`config.mk`:
```
export PLATFORM = asap7
export DESIGN_NAME = mode_scheduler
export DESIGN_NICKNAME = d
export VERILOG_FILES = /design/src/rtl/mode_scheduler.sv
export SDC_FILE = /design/constraint.sdc
export NUM_CORES = 1
export LEC_CHECK = 0
export BUFFER_PORTS_ARGS = -buffer_cell BUFx4_ASAP7_75t_R
export CAP_MARGIN = 20
export CORE_MARGIN = 1
export CORE_UTILIZATION = 54
export CORNER = WC
export DETAILED_ROUTE_END_ITERATION = 8
export PLACE_DENSITY = 0.89
export REMOVE_ABC_BUFFERS = 1
export SLEW_MARGIN = 20
export SYNTH_ARGS = -nofsm -noshare
export SYNTH_HDL_FRONTEND = slang
export SYNTH_SLANG_ARGS = --single-unit
```
`constraint.sdc`:
```
# times in ps, capacitances in fF
create_clock -name clk -period 605 [get_ports clk]
set_input_delay 121 -clock clk [delete_from_list [all_inputs] [get_ports clk]]
set_output_delay 121 -clock clk [all_outputs]
set_load 0.5 [all_outputs]
```
`src/rtl/mode_scheduler.sv`:
```
// mode_scheduler: central hood mode sequencer with fixed-priority request arbitration,
// legal-transition enforcement and timed hurricane / self-clean / exit-delay phases.
`default_nettype none

module mode_scheduler #(
   parameter int MODE_WIDTH  = 8,
   parameter int TICK_CYCLES = 100000000,
   parameter int THIRD_TIME  = 60,
   parameter int CLEAN_TIME  = 180,
   parameter int EXIT_DELAY  = 60
) (
   input  logic                  clk,
   input  logic                  rstn,
   input  logic                  req_off,
   input  logic                  req_stand,
   input  logic                  req_first,
   input  logic                  req_second,
   input  logic                  req_third,
   input  logic                  req_clean,
   input  logic                  req_set,
   output logic [MODE_WIDTH-1:0] current_mode,
   output logic [7:0]            countdown,
   output logic                  countdown_active,
   output logic                  third_used,
   output logic                  reject,
   output logic                  done
);

   localparam logic [2:0] c_OFF    = 3'd0;
   localparam logic [2:0] c_STAND  = 3'd1;
   localparam logic [2:0] c_FIRST  = 3'd2;
   localparam logic [2:0] c_SECOND = 3'd3;
   localparam logic [2:0] c_THIRD  = 3'd4;
   localparam logic [2:0] c_CLEAN  = 3'd5;
   localparam logic [2:0] c_SET    = 3'd6;

   localparam int             c_CW        = (TICK_CYCLES > 1) ? $clog2(TICK_CYCLES) : 1;
   localparam logic [c_CW-1:0] c_TICK_LAST = c_CW'(TICK_CYCLES - 1);

   logic [2:0]      r_mode;
   logic [7:0]      r_cd;
   logic            r_act;
   logic            r_pend;
   logic            r_used;
   logic            r_rej;
   logic            r_done;
   logic [c_CW-1:0] r_tcnt;

   logic            w_req_any;
   logic [2:0]      w_req;
   logic            w_legal;
   logic            w_ignore;
   logic [2:0]      w_mode;
   logic [7:0]      w_cd;
   logic            w_act;
   logic            w_pend;
   logic            w_used;
   logic            w_rej;
   logic            w_done;
   logic [c_CW-1:0] w_tcnt;

   // Fixed priority: off > stand > first > second > third > clean > set.
   always_comb begin
      w_req_any = 1'b1;
      w_req     = c_OFF;
      if (req_off)         w_req = c_OFF;
      else if (req_stand)  w_req = c_STAND;
      else if (req_first)  w_req = c_FIRST;
      else if (req_second) w_req = c_SECOND;
      else if (req_third)  w_req = c_THIRD;
      else if (req_clean)  w_req = c_CLEAN;
      else if (req_set)    w_req = c_SET;
      else                 w_req_any = 1'b0;
   end

   always_comb begin
      w_legal = 1'b0;
      case (r_mode)
         c_OFF:    w_legal = (w_req == c_STAND);
         c_STAND:  w_legal = (w_req == c_OFF) || (w_req == c_FIRST) || (w_req == c_SECOND) ||
                             (w_req == c_CLEAN) || (w_req == c_SET) ||
                             ((w_req == c_THIRD) && !r_used);
         c_FIRST:  w_legal = (w_req == c_OFF) || (w_req == c_STAND) || (w_req == c_SECOND);
         c_SECOND: w_legal = (w_req == c_OFF) || (w_req == c_STAND) || (w_req == c_FIRST);
         c_THIRD:  w_legal = (w_req == c_OFF) || ((w_req == c_STAND) && !r_pend);
         default:  w_legal = (w_req == c_OFF) || (w_req == c_STAND);
      endcase
      // Re-requesting the current mode, or repeating a deferred exit, is silently dropped.
      w_ignore = (w_req == r_mode) || ((r_mode == c_THIRD) && (w_req == c_STAND) && r_pend);
   end

   always_comb begin
      w_mode = r_mode;
      w_cd   = r_cd;
      w_act  = r_act;
      w_pend = r_pend;
      w_used = r_used;
      w_tcnt = r_tcnt;
      w_rej  = 1'b0;
      w_done = 1'b0;

      if (r_act) begin
         if (r_tcnt == c_TICK_LAST) begin
            w_tcnt = '0;
            w_cd   = r_cd - 8'd1;
            if (r_cd == 8'd1) begin
               w_act  = 1'b0;
               w_done = 1'b1;
               w_pend = 1'b0;
               w_mode = ((r_mode == c_THIRD) && !r_pend) ? c_SECOND : c_STAND;
            end
         end else begin
            w_tcnt = r_tcnt + 1'b1;
         end
      end

      // A legal request overrides any expiry computed above in the same cycle.
      if (w_req_any && w_legal) begin
         w_done = 1'b0;
         w_tcnt = '0;
         w_pend = 1'b0;
         w_cd   = 8'd0;
         w_act  = 1'b0;
         w_mode = w_req;
         if (w_req == c_OFF) begin
            w_used = 1'b0;
         end else if (w_req == c_THIRD) begin
            w_used = 1'b1;
            w_cd   = 8'(THIRD_TIME);
            w_act  = 1'b1;
         end else if (w_req == c_CLEAN) begin
            w_cd   = 8'(CLEAN_TIME);
            w_act  = 1'b1;
         end else if ((w_req == c_STAND) && (r_mode == c_THIRD)) begin
            w_mode = c_THIRD;
            w_cd   = 8'(EXIT_DELAY);
            w_act  = 1'b1;
            w_pend = 1'b1;
         end
      end else if (w_req_any && !w_ignore) begin
         w_rej = 1'b1;
      end
   end

   always_ff @(posedge clk or negedge rstn) begin
      if (!rstn) begin
         r_mode <= c_OFF;
         r_cd   <= 8'd0;
         r_act  <= 1'b0;
         r_pend <= 1'b0;
         r_used <= 1'b0;
         r_rej  <= 1'b0;
         r_done <= 1'b0;
         r_tcnt <= '0;
      end else begin
         r_mode <= w_mode;
         r_cd   <= w_cd;
         r_act  <= w_act;
         r_pend <= w_pend;
         r_used <= w_used;
         r_rej  <= w_rej;
         r_done <= w_done;
         r_tcnt <= w_tcnt;
      end
   end

   assign current_mode     = MODE_WIDTH'(r_mode);
   assign countdown        = r_cd;
   assign countdown_active = r_act;
   assign third_used       = r_used;
   assign reject           = r_rej;
   assign done             = r_done;

endmodule

`default_nettype wire

```
==> results of run 1 <==
## per-stage QoR
step           setup WS (ps)  instance area, um2
6_report               9.108               46.23
5_1_grt               0.7957               46.23
4_1_cts                10.47               46.23
3_5_place_dp           15.77               45.26
3_3_place_gp           18.47               45.26
2_1_floorplan          25.00               39.93
## final cells by class
class                      count  area (um2)
timing repair buffer          38       3.514
fill                         345       25.18
sequential                    43       16.30
tap                           62       1.808
multi-input combinational    188       20.16
inverter                      31       1.371
tie                           48       2.100
clock buffer                   8      0.9769
## cells by family (layout without fill, tap and decap cells)
group           after synthesis  in the layout
other cells                   2             48
xor+xnor                     23             23
flops                        43             43
simple gates                116            116
compound gates               49             49
buf+inv                      52             77
## cell usage after synthesis (10+ instances only)
library cell,n,area (um2)
DFFASRHQNx1,43,16.30
INVx1,30,1.312
AND3x1,22,1.925
OR3x1,21,1.837
OA21x2,15,1.531
BUFx2,14,1.021
NOR2x1,13,1.137
OR4x1,12,1.225
XNOR2x2,12,1.925
AND2x2,10,0.8748
OAI21x1,10,1.166
## routing by layer
layer  up-vias  routed length (um)
M3         131                 378
M7           -                   0
M4          25                  51
M5           0                  19
M6           0                   0
M1        1066                   -
M2        1585                 247
## sequential cells by signal, indices dropped and copies added, names as in the netlist
signal / count
reject: 1
r_mode: 3
done: 1
r_pend: 1
third_used: 1
countdown_active: 1
r_tcnt: 27
countdown: 8
## power by group
part / switching [uW] / total (uW) / internal, uW
clock network: 21.2 / 44.2 / 22.9
registers: 8.11 / 63.3 / 55.1
logic: 50.9 / 103 / 52.1
## worst reg2reg max path, delay by kind of cell, from the launching register on
kind / cells / stage delay (ps)
AO/OA/AOI/OAI: 1 / 41
XOR/XNOR: 1 / 33
flip-flops: 1 / 121
AND/OR/NAND/NOR: 5 / 374
## final timing paths
path	cells past startpoint	slack [ps]	endpoint
worst max-delay path	7	9	r_tcnt[26]
worst min-delay path	1	52	r_tcnt[6]
worst max register to register	7	9	r_tcnt[26]
worst min register to register	2	110	r_tcnt[5]
max in group asynchronous	1	500	r_mode[0]
min in group clk	2	110	r_tcnt[5]
==> out/qor.yml, run 1 <==
status: "completed"
portBuffers: 23
route.detailed.drc: 0
cp-startpoint: "r_tcnt[5]"
cp_top_family: "simple AND/OR/NAND/NOR gates"
max_slew_margin: 0.5159
worstSkewPairLatency_ps: 84
async_flop_share: 1.000
num_vias: 2807
m2_usage: 0.1613
ys_seq_elements: 43
track_usage: 0.07980
die_w_um: 10.58
dr.first_iter.drc_count: 36
yosys_warnings: 1
wl_per_cell_um: 1.667
ant_nets: 0
fin_hold_ws_ps: 52.36
crit_top_cell: "OR4x2"
cp-start-kind: "flip-flop"
overflow: 0
syn_inst: 285
num_io_pins: 29
wl_um: 697
synth_xor_area_frac: 0.09348
hpwl_um: 537.7
path_buf_inv: 0
synth_area_um2: 39.77
hold_viol: 0
syn_area_per_cell_um2: 0.1396
dr.pass1.iters: 4
max_stage_delay_ps: 121
cellPowerDensity_nw_per_um2: 4561
synth_simple_gate_area_share: 0.2764
cts-htree-levels: 2
cts_root_buffer: "BUFx2"
viasPerCell: 6.715
finalPower_uw: 210.9
cts_tree: "built"
clock-sinks: 43
post_cts_resized: 0
synth_cell_types: 39
yosysSeqAreaShare: 0.4098
cp_cell_sequence: "OR4x2 > OR3x2 > OR5x1 > OR4x2 > NOR2x2 > XNOR2x1 > AO32x1"
num_antenna_cells: 0
fin_crit_sh: 0.9849
drv_slew: 0
leakagePower_uw: 0.4961
dp.cells: 410
cts_setup_buffers: 0
cp.required_ps: 661
die_h_um: 10.58
setup_violations: 0
grt_first_pass_wirelength_mm: 1.150
timing.max_cap.violations: 0
use_m4: 0.02410
critPathSlowestCell: "DFFASRHQNx1"
gp_congestion: 0.5639
clockBufferDepth: 2
grt_max_degree: 44
skew_ps: 9.538
final_cell_mix: "DFFASRHQNx1 (43), TIEHIx1 (43), INVx1 (30)"
hold_class: "in -> async"
synth_fa_ha_area_frac: 0
grt.busiest_layer: "M3"
initial_core_util: 0.5570
synth_ff_type: "DFFASRHQNx1"
nets: 364
critPathCaptureType: "flip-flop"
coreArea_um2: 71.41
postLayoutCoreUtil: 0.6474
cts.clk_slew.worst_paths_ps: 60
fin_tns_setup_ps: 0
synth_comb_area_leader: "simple AND/OR/NAND/NOR gates"
cp_max_fo: 8
arrival_ps: 651
grt_pass1_vias: 2628
grt_use_m3: 0.1780
worstReg2RegStart: "r_tcnt[5]"
die_area_um2: 112.0
holdBufCountCts: 0
numCtsBuffers: 5
fmax_ghz: 1.678
rsz0062_at_grt: "no"
synth_compound_area_frac: 0.1371
worst_slew_pin_slew_ps: 154.9
fin_cells: 418
ir_drop_mv: 1.975
critPathKind: "reg -> reg"
drive_gt1_frac: 0.3427
areaGrowthSynthToFinish_pct: 16.24
num_rows: 31
fin_crit_ps: 595.9
Power figures use the tool's default switching activity.
==> run 2: changes to the inputs <==
Settings changed: CORE_UTILIZATION 54 to 60, PLACE_DENSITY 0.89 to 0.93.
Clock period 605 ps to 580 ps, I/O delays scaled along.
==> run 2 against run 1 <==
  * Register-to-register slack is essentially flat
  * Design area grew 0.16%
  * Sequential power grew 5.2%
  * Global-route usage grew 0.78 points
  * Die area shrank 8.2%
  * Sequential share of layout area shrank 0.056 points
  * Cell count grew 0.96%
  * Power shrank 2.9%
  * Critical path depth is the same
  * Largest cell class unchanged
==> out/qor.yml, run 2 (same netlist as run 1, synthesis figures left out) <==
status: "completed"
cp_top_family: "simple AND/OR/NAND/NOR gates"
num-fill-cells: 318
hpwl_um: 535.7
grt_first_pass_wirelength_mm: 1.158
wl_m4_um: 69
cp.required_ps: 655
leakagePower_uw: 0.4987
die_w_um: 10.14
finalPower_uw: 204.8
grt_pass1_vias: 2658
setup_violations: 0
drive_gt1_frac: 0.3571
r2r_slack_ps: 10
cts_tree: "built"
skew_ps: 10.23
timing.max_cap.violations: 0
num_io_pins: 29
worstReg2RegStart: "r_tcnt[3]"
cp_cell_sequence: "OR4x2 > OR3x1 > OR4x1 > NOR2x1 > AND5x1 > XNOR2x2 > OA21x2"
ant_nets: 0
dr.first_iter.drc_count: 55
hold_class: "in -> async"
cellPowerDensity_nw_per_um2: 4424
hold_viol: 0
fin_cells: 422
largest_reg_flops: 27
dr_wl_m3_um: 369
max_flop_register: "r_tcnt"
dr.pass1.iters: 2
num_rows: 29
ir_drop_mv: 1.873
cts_root_buffer: "BUFx2"
grt_max_degree: 44
die_h_um: 10.14
gp_congestion: 0.5617
critPathKind: "reg -> reg"
wl_um: 704
worst_slew_pin_slew_ps: 155.0
cts.clk_slew.worst_paths_ps: 57
clock-sinks: 43
die_area_um2: 102.8
track_usage: 0.08757
path_buf_inv: 0
worstSkewPairLatency_ps: 81
critPathSlowestCell: "DFFASRHQNx1"
max_stage_delay_ps: 115
cp_max_fo: 7
num_antenna_cells: 0
reg2reg_depth: 7
viasPerCell: 6.810
cp-start-kind: "flip-flop"
routed.top_layer: "M5"
clockBufferDepth: 2
dp.cells: 414
final_cell_mix: "DFFASRHQNx1 (43), TIEHIx1 (43), INVx1 (30)"
overflow: 0
areaGrowthSynthToFinish_pct: 16.42
rsz0062_at_grt: "no"
initial_core_util: 0.6271
nets: 373
critPathCaptureType: "flip-flop"
max_slew_margin: 0.5156
wl_m2_um: 245
wl_per_cell_um: 1.668
fin_crit_ps: 570.0
num_vias: 2874
post_cts_resized: 0
coreArea_um2: 63.42
cts-htree-levels: 2
drv_slew: 0
rr_endpoint: "countdown[4]"
fin_crit_sh: 0.9827
arrival_ps: 645
route.detailed.drc: 0
portBuffers: 23
numCtsBuffers: 5
fmax_ghz: 1.755
-- run 2: cell count changes in the layout (fill, tap and decap cells not counted), sizes merged --
cell  delta
INV      +1
BUF      +7
-- run 2: per-layer routing --
layer  track usage  vias up
M3          0.1833      187
M7               0        -
M5         0.02916        0
M2          0.1865     1582
M6               0        0
M1               -     1083
M4         0.02717       22
-- run 2: power breakdown --
group	switching [uW]	internal [uW]
registers	8.98	57.5
clock network	20.6	8.83
logic	52.9	55.5
total	82.5	122
-- run 2: area by class of cell --
cell class	count	area, um2	share of cell area
multi-input combinational	188	20.16	0.4355
sequential	43	16.30	0.3520
timing repair buffer	47	4.170	0.09005
tie	48	2.100	0.04534
tap	58	1.691	0.03652
inverter	31	1.371	0.02960
clock buffer	6	0.4374	0.009446
clock inverter	1	0.07290	0.001574
-- run 2: worst max path at each step --
stage                         start           end  slack (ps)  depth (start not counted)
after global routing      r_tcnt[6]    r_tcnt[26]         0.8                          7
final                     r_tcnt[3]  countdown[4]          10                          7
after detailed placement  req_stand    r_tcnt[12]          12                          9
after global placement    req_stand    r_tcnt[12]          18                          9
after floorplan           r_tcnt[0]    r_tcnt[26]      -0.004                          7
after CTS                 r_tcnt[6]    r_tcnt[26]           9                          7
-- run 2: what timing repair did --
action                     in CTS  in global routing
setup buffers                   0                  1
hold buffers                    0                  0
hold endpoints to repair        0                  0
setup endpoints to repair       0                  1
-- run 2: metrics by stage --
stage / area, um2 / hold slack [ps] / setup TNS (ps) / util / worst slack (ps)
after floorplan: 39.93 / 87.75 / -0.004219 / - / -0.004219
after global placement: 45.72 / 107.5 / 0 / 0.7209 / 18.25
after detailed placement: 45.72 / 109.2 / 0 / 0.7209 / 12.45
after CTS: 46.23 / 55.51 / 0 / 0.7290 / 9.064
after global routing: 46.31 / 50.83 / 0 / 0.7301 / 0.7623
final: 46.31 / 54.05 / 0 / 0.7301 / 10.05
==> run 3: changes to the inputs <==
Settings changed: CORE_UTILIZATION 60 to 35, GPL_ROUTABILITY_DRIVEN set to 0, PLACE_DENSITY 0.93 to 0.65.
Clock period 580 ps to 555 ps, I/O delays scaled along.
==> run 3 against run 2 <==
  * Sequential power up 4.1%
  * Cell count grew 6.4%
  * Critical endpoint is now r_tcnt[25]
  * Largest power group unchanged
  * Hold slack worse by 5.8 ps
  * Fmax increased by 5.5%
==> out/qor.yml, run 3 (same netlist as run 1, synthesis figures left out) <==
critPathKind: "reg -> reg"
final_cell_mix: "DFFASRHQNx1 (43), TIEHIx1 (43), BUFx2 (34)"
fmax_ghz: 1.852
critPathCaptureType: "flip-flop"
setup_violations: 0
fin_tns_setup_ps: 0
cts_tree: "built"
critPathSlowestCell: "DFFASRHQNx1"
max_stage_delay_ps: 107
route.detailed.drc: 0
coreArea_um2: 111.5
hpwl_um: 537
cp_cell_sequence: "OR4x2 > OR3x2 > OR5x1 > OR4x2 > BUFx2 > XNOR2x1 > AO32x1"
num_vias: 2856
viasPerCell: 6.361
largest_reg_flops: 27
arrival_ps: 597
timing.max_cap.violations: 0
num_io_pins: 29
cp_top_family: "simple AND/OR/NAND/NOR gates"
hold_class: "in -> async"
max_flop_register: "r_tcnt"
wl_m4_um: 50
worst_slew_pin_slew_ps: 158.7
fin_crit_ps: 540.0
clockBufferDepth: 2
holdBufCountCts: 0
wl_um: 721
drive_gt1_frac: 0.3693
track_usage: 0.05636
grt_pass1_vias: 2691
fin_crit_sh: 0.9730
leakagePower_uw: 0.5123
num_antenna_cells: 0
fin_hold_ws_ps: 48.27
dr.pass1.iters: 3
finalPower_uw: 219.9
dr.first_iter.drc_count: 55
num-fill-cells: 580
cts.clk_slew.worst_paths_ps: 60
max_slew_margin: 0.5040
cp-start-kind: "flip-flop"
rsz0062_at_grt: "no"
ant_nets: 0
skew_ps: 10.03
wl_m2_um: 282
status: "completed"
ir_drop_mv: 2.070
wl_per_cell_um: 1.606
crit_top_cell: "OR4x2"
clock-sinks: 43
numCtsBuffers: 5
die_area_um2: 160.3
areaGrowthSynthToFinish_pct: 19.54
cts_root_buffer: "BUFx2"
overflow: 0
cp_max_fo: 6
worstSkewPairLatency_ps: 82
path_buf_inv: 1
post_cts_resized: 0
cellPowerDensity_nw_per_um2: 4624
grt_max_degree: 44
nets: 380
portBuffers: 23
grt_first_pass_wirelength_mm: 1.219
drv_slew: 0
initial_core_util: 0.3569
hold_viol: 0
num_rows: 39
cp.required_ps: 612
dr_wl_m3_um: 375
cts-htree-levels: 2
die_h_um: 12.66
die_w_um: 12.66
==> run 3: path summary, 6_finish.rpt <==
| path | startpoint | end | slack, ps | cells after the start |
|---|---|---|---|---|
| max in group asynchronous | rstn | countdown[3] | 456 | 1 |
| min in group clk | req_off | countdown[7] | 108 | 5 |
| hold / removal | rstn | r_tcnt[0] | 48 | 1 |
| setup reg to reg | r_tcnt[4] | r_tcnt[25] | 15 | 7 |
| setup / recovery | r_tcnt[4] | r_tcnt[25] | 15 | 7 |
| hold reg to reg | third_used | third_used | 115 | 2 |
==> run 3: what timing repair did <==
item,CTS,global route
setup buffers,1,1
endpoints found under the hold margin,0,0
pin swaps,0,3
setup endpoints to repair,1,1
gates cloned,0,0
==> run 3: worst reg2reg max path, stage by stage, from the launching register on <==
cell         delay [ps]
DFFASRHQNx1         107
OR4x2                80
OR3x2                56
OR5x1                94
OR4x2                86
BUFx2                39
XNOR2x1              16
AO32x1               38
==> run 3: layout make-up <==
type                       instances  area (um2)  area share
tie                               48       2.100     0.04416
clock buffer                       6      0.4374    0.009200
multi-input combinational        188       20.16      0.4241
sequential                        43       16.30      0.3428
inverter                          31       1.371     0.02883
clock inverter                     1     0.07290    0.001533
tap                               78       2.274     0.04784
timing repair buffer              54       4.826      0.1015
==> run 3: metrics by stage <==
| step | setup WS [ps] | util | cell area (um2) | instances |
|---|---|---|---|---|
| finish | 14.99 | 0.4266 | 47.55 | 449 |
| global placement | 7.830 | 0.4207 | 46.89 | 440 |
| detailed placement | 4.989 | 0.4207 | 46.89 | 440 |
| global route | 0.6537 | 0.4266 | 47.55 | 449 |
| floorplan | -25.00 | - | 39.93 | 310 |
| CTS | 1.490 | 0.4260 | 47.47 | 448 |
==> run 3: layer usage <==
layer | part of all wire | GRT usage | vias up
M4 | 0.069 | 0.01914 | 19
M2 | 0.39 | 0.1258 | 1601
M3 | 0.52 | 0.1189 | 139
M6 | 0 | 0 | 0
M1 | - | - | 1097
M7 | 0 | 0 | -
M5 | 0.017 | 0.01014 | 0
==> run 3: power breakdown <==
| part | total [uW] | internal (uW) | switching (uW) |
|---|---|---|---|
| combinational | 119 | 61.7 | 56.5 |
| sequential | 69.3 | 60.1 | 9.08 |
| clock | 32.0 | 9.25 | 22.7 |
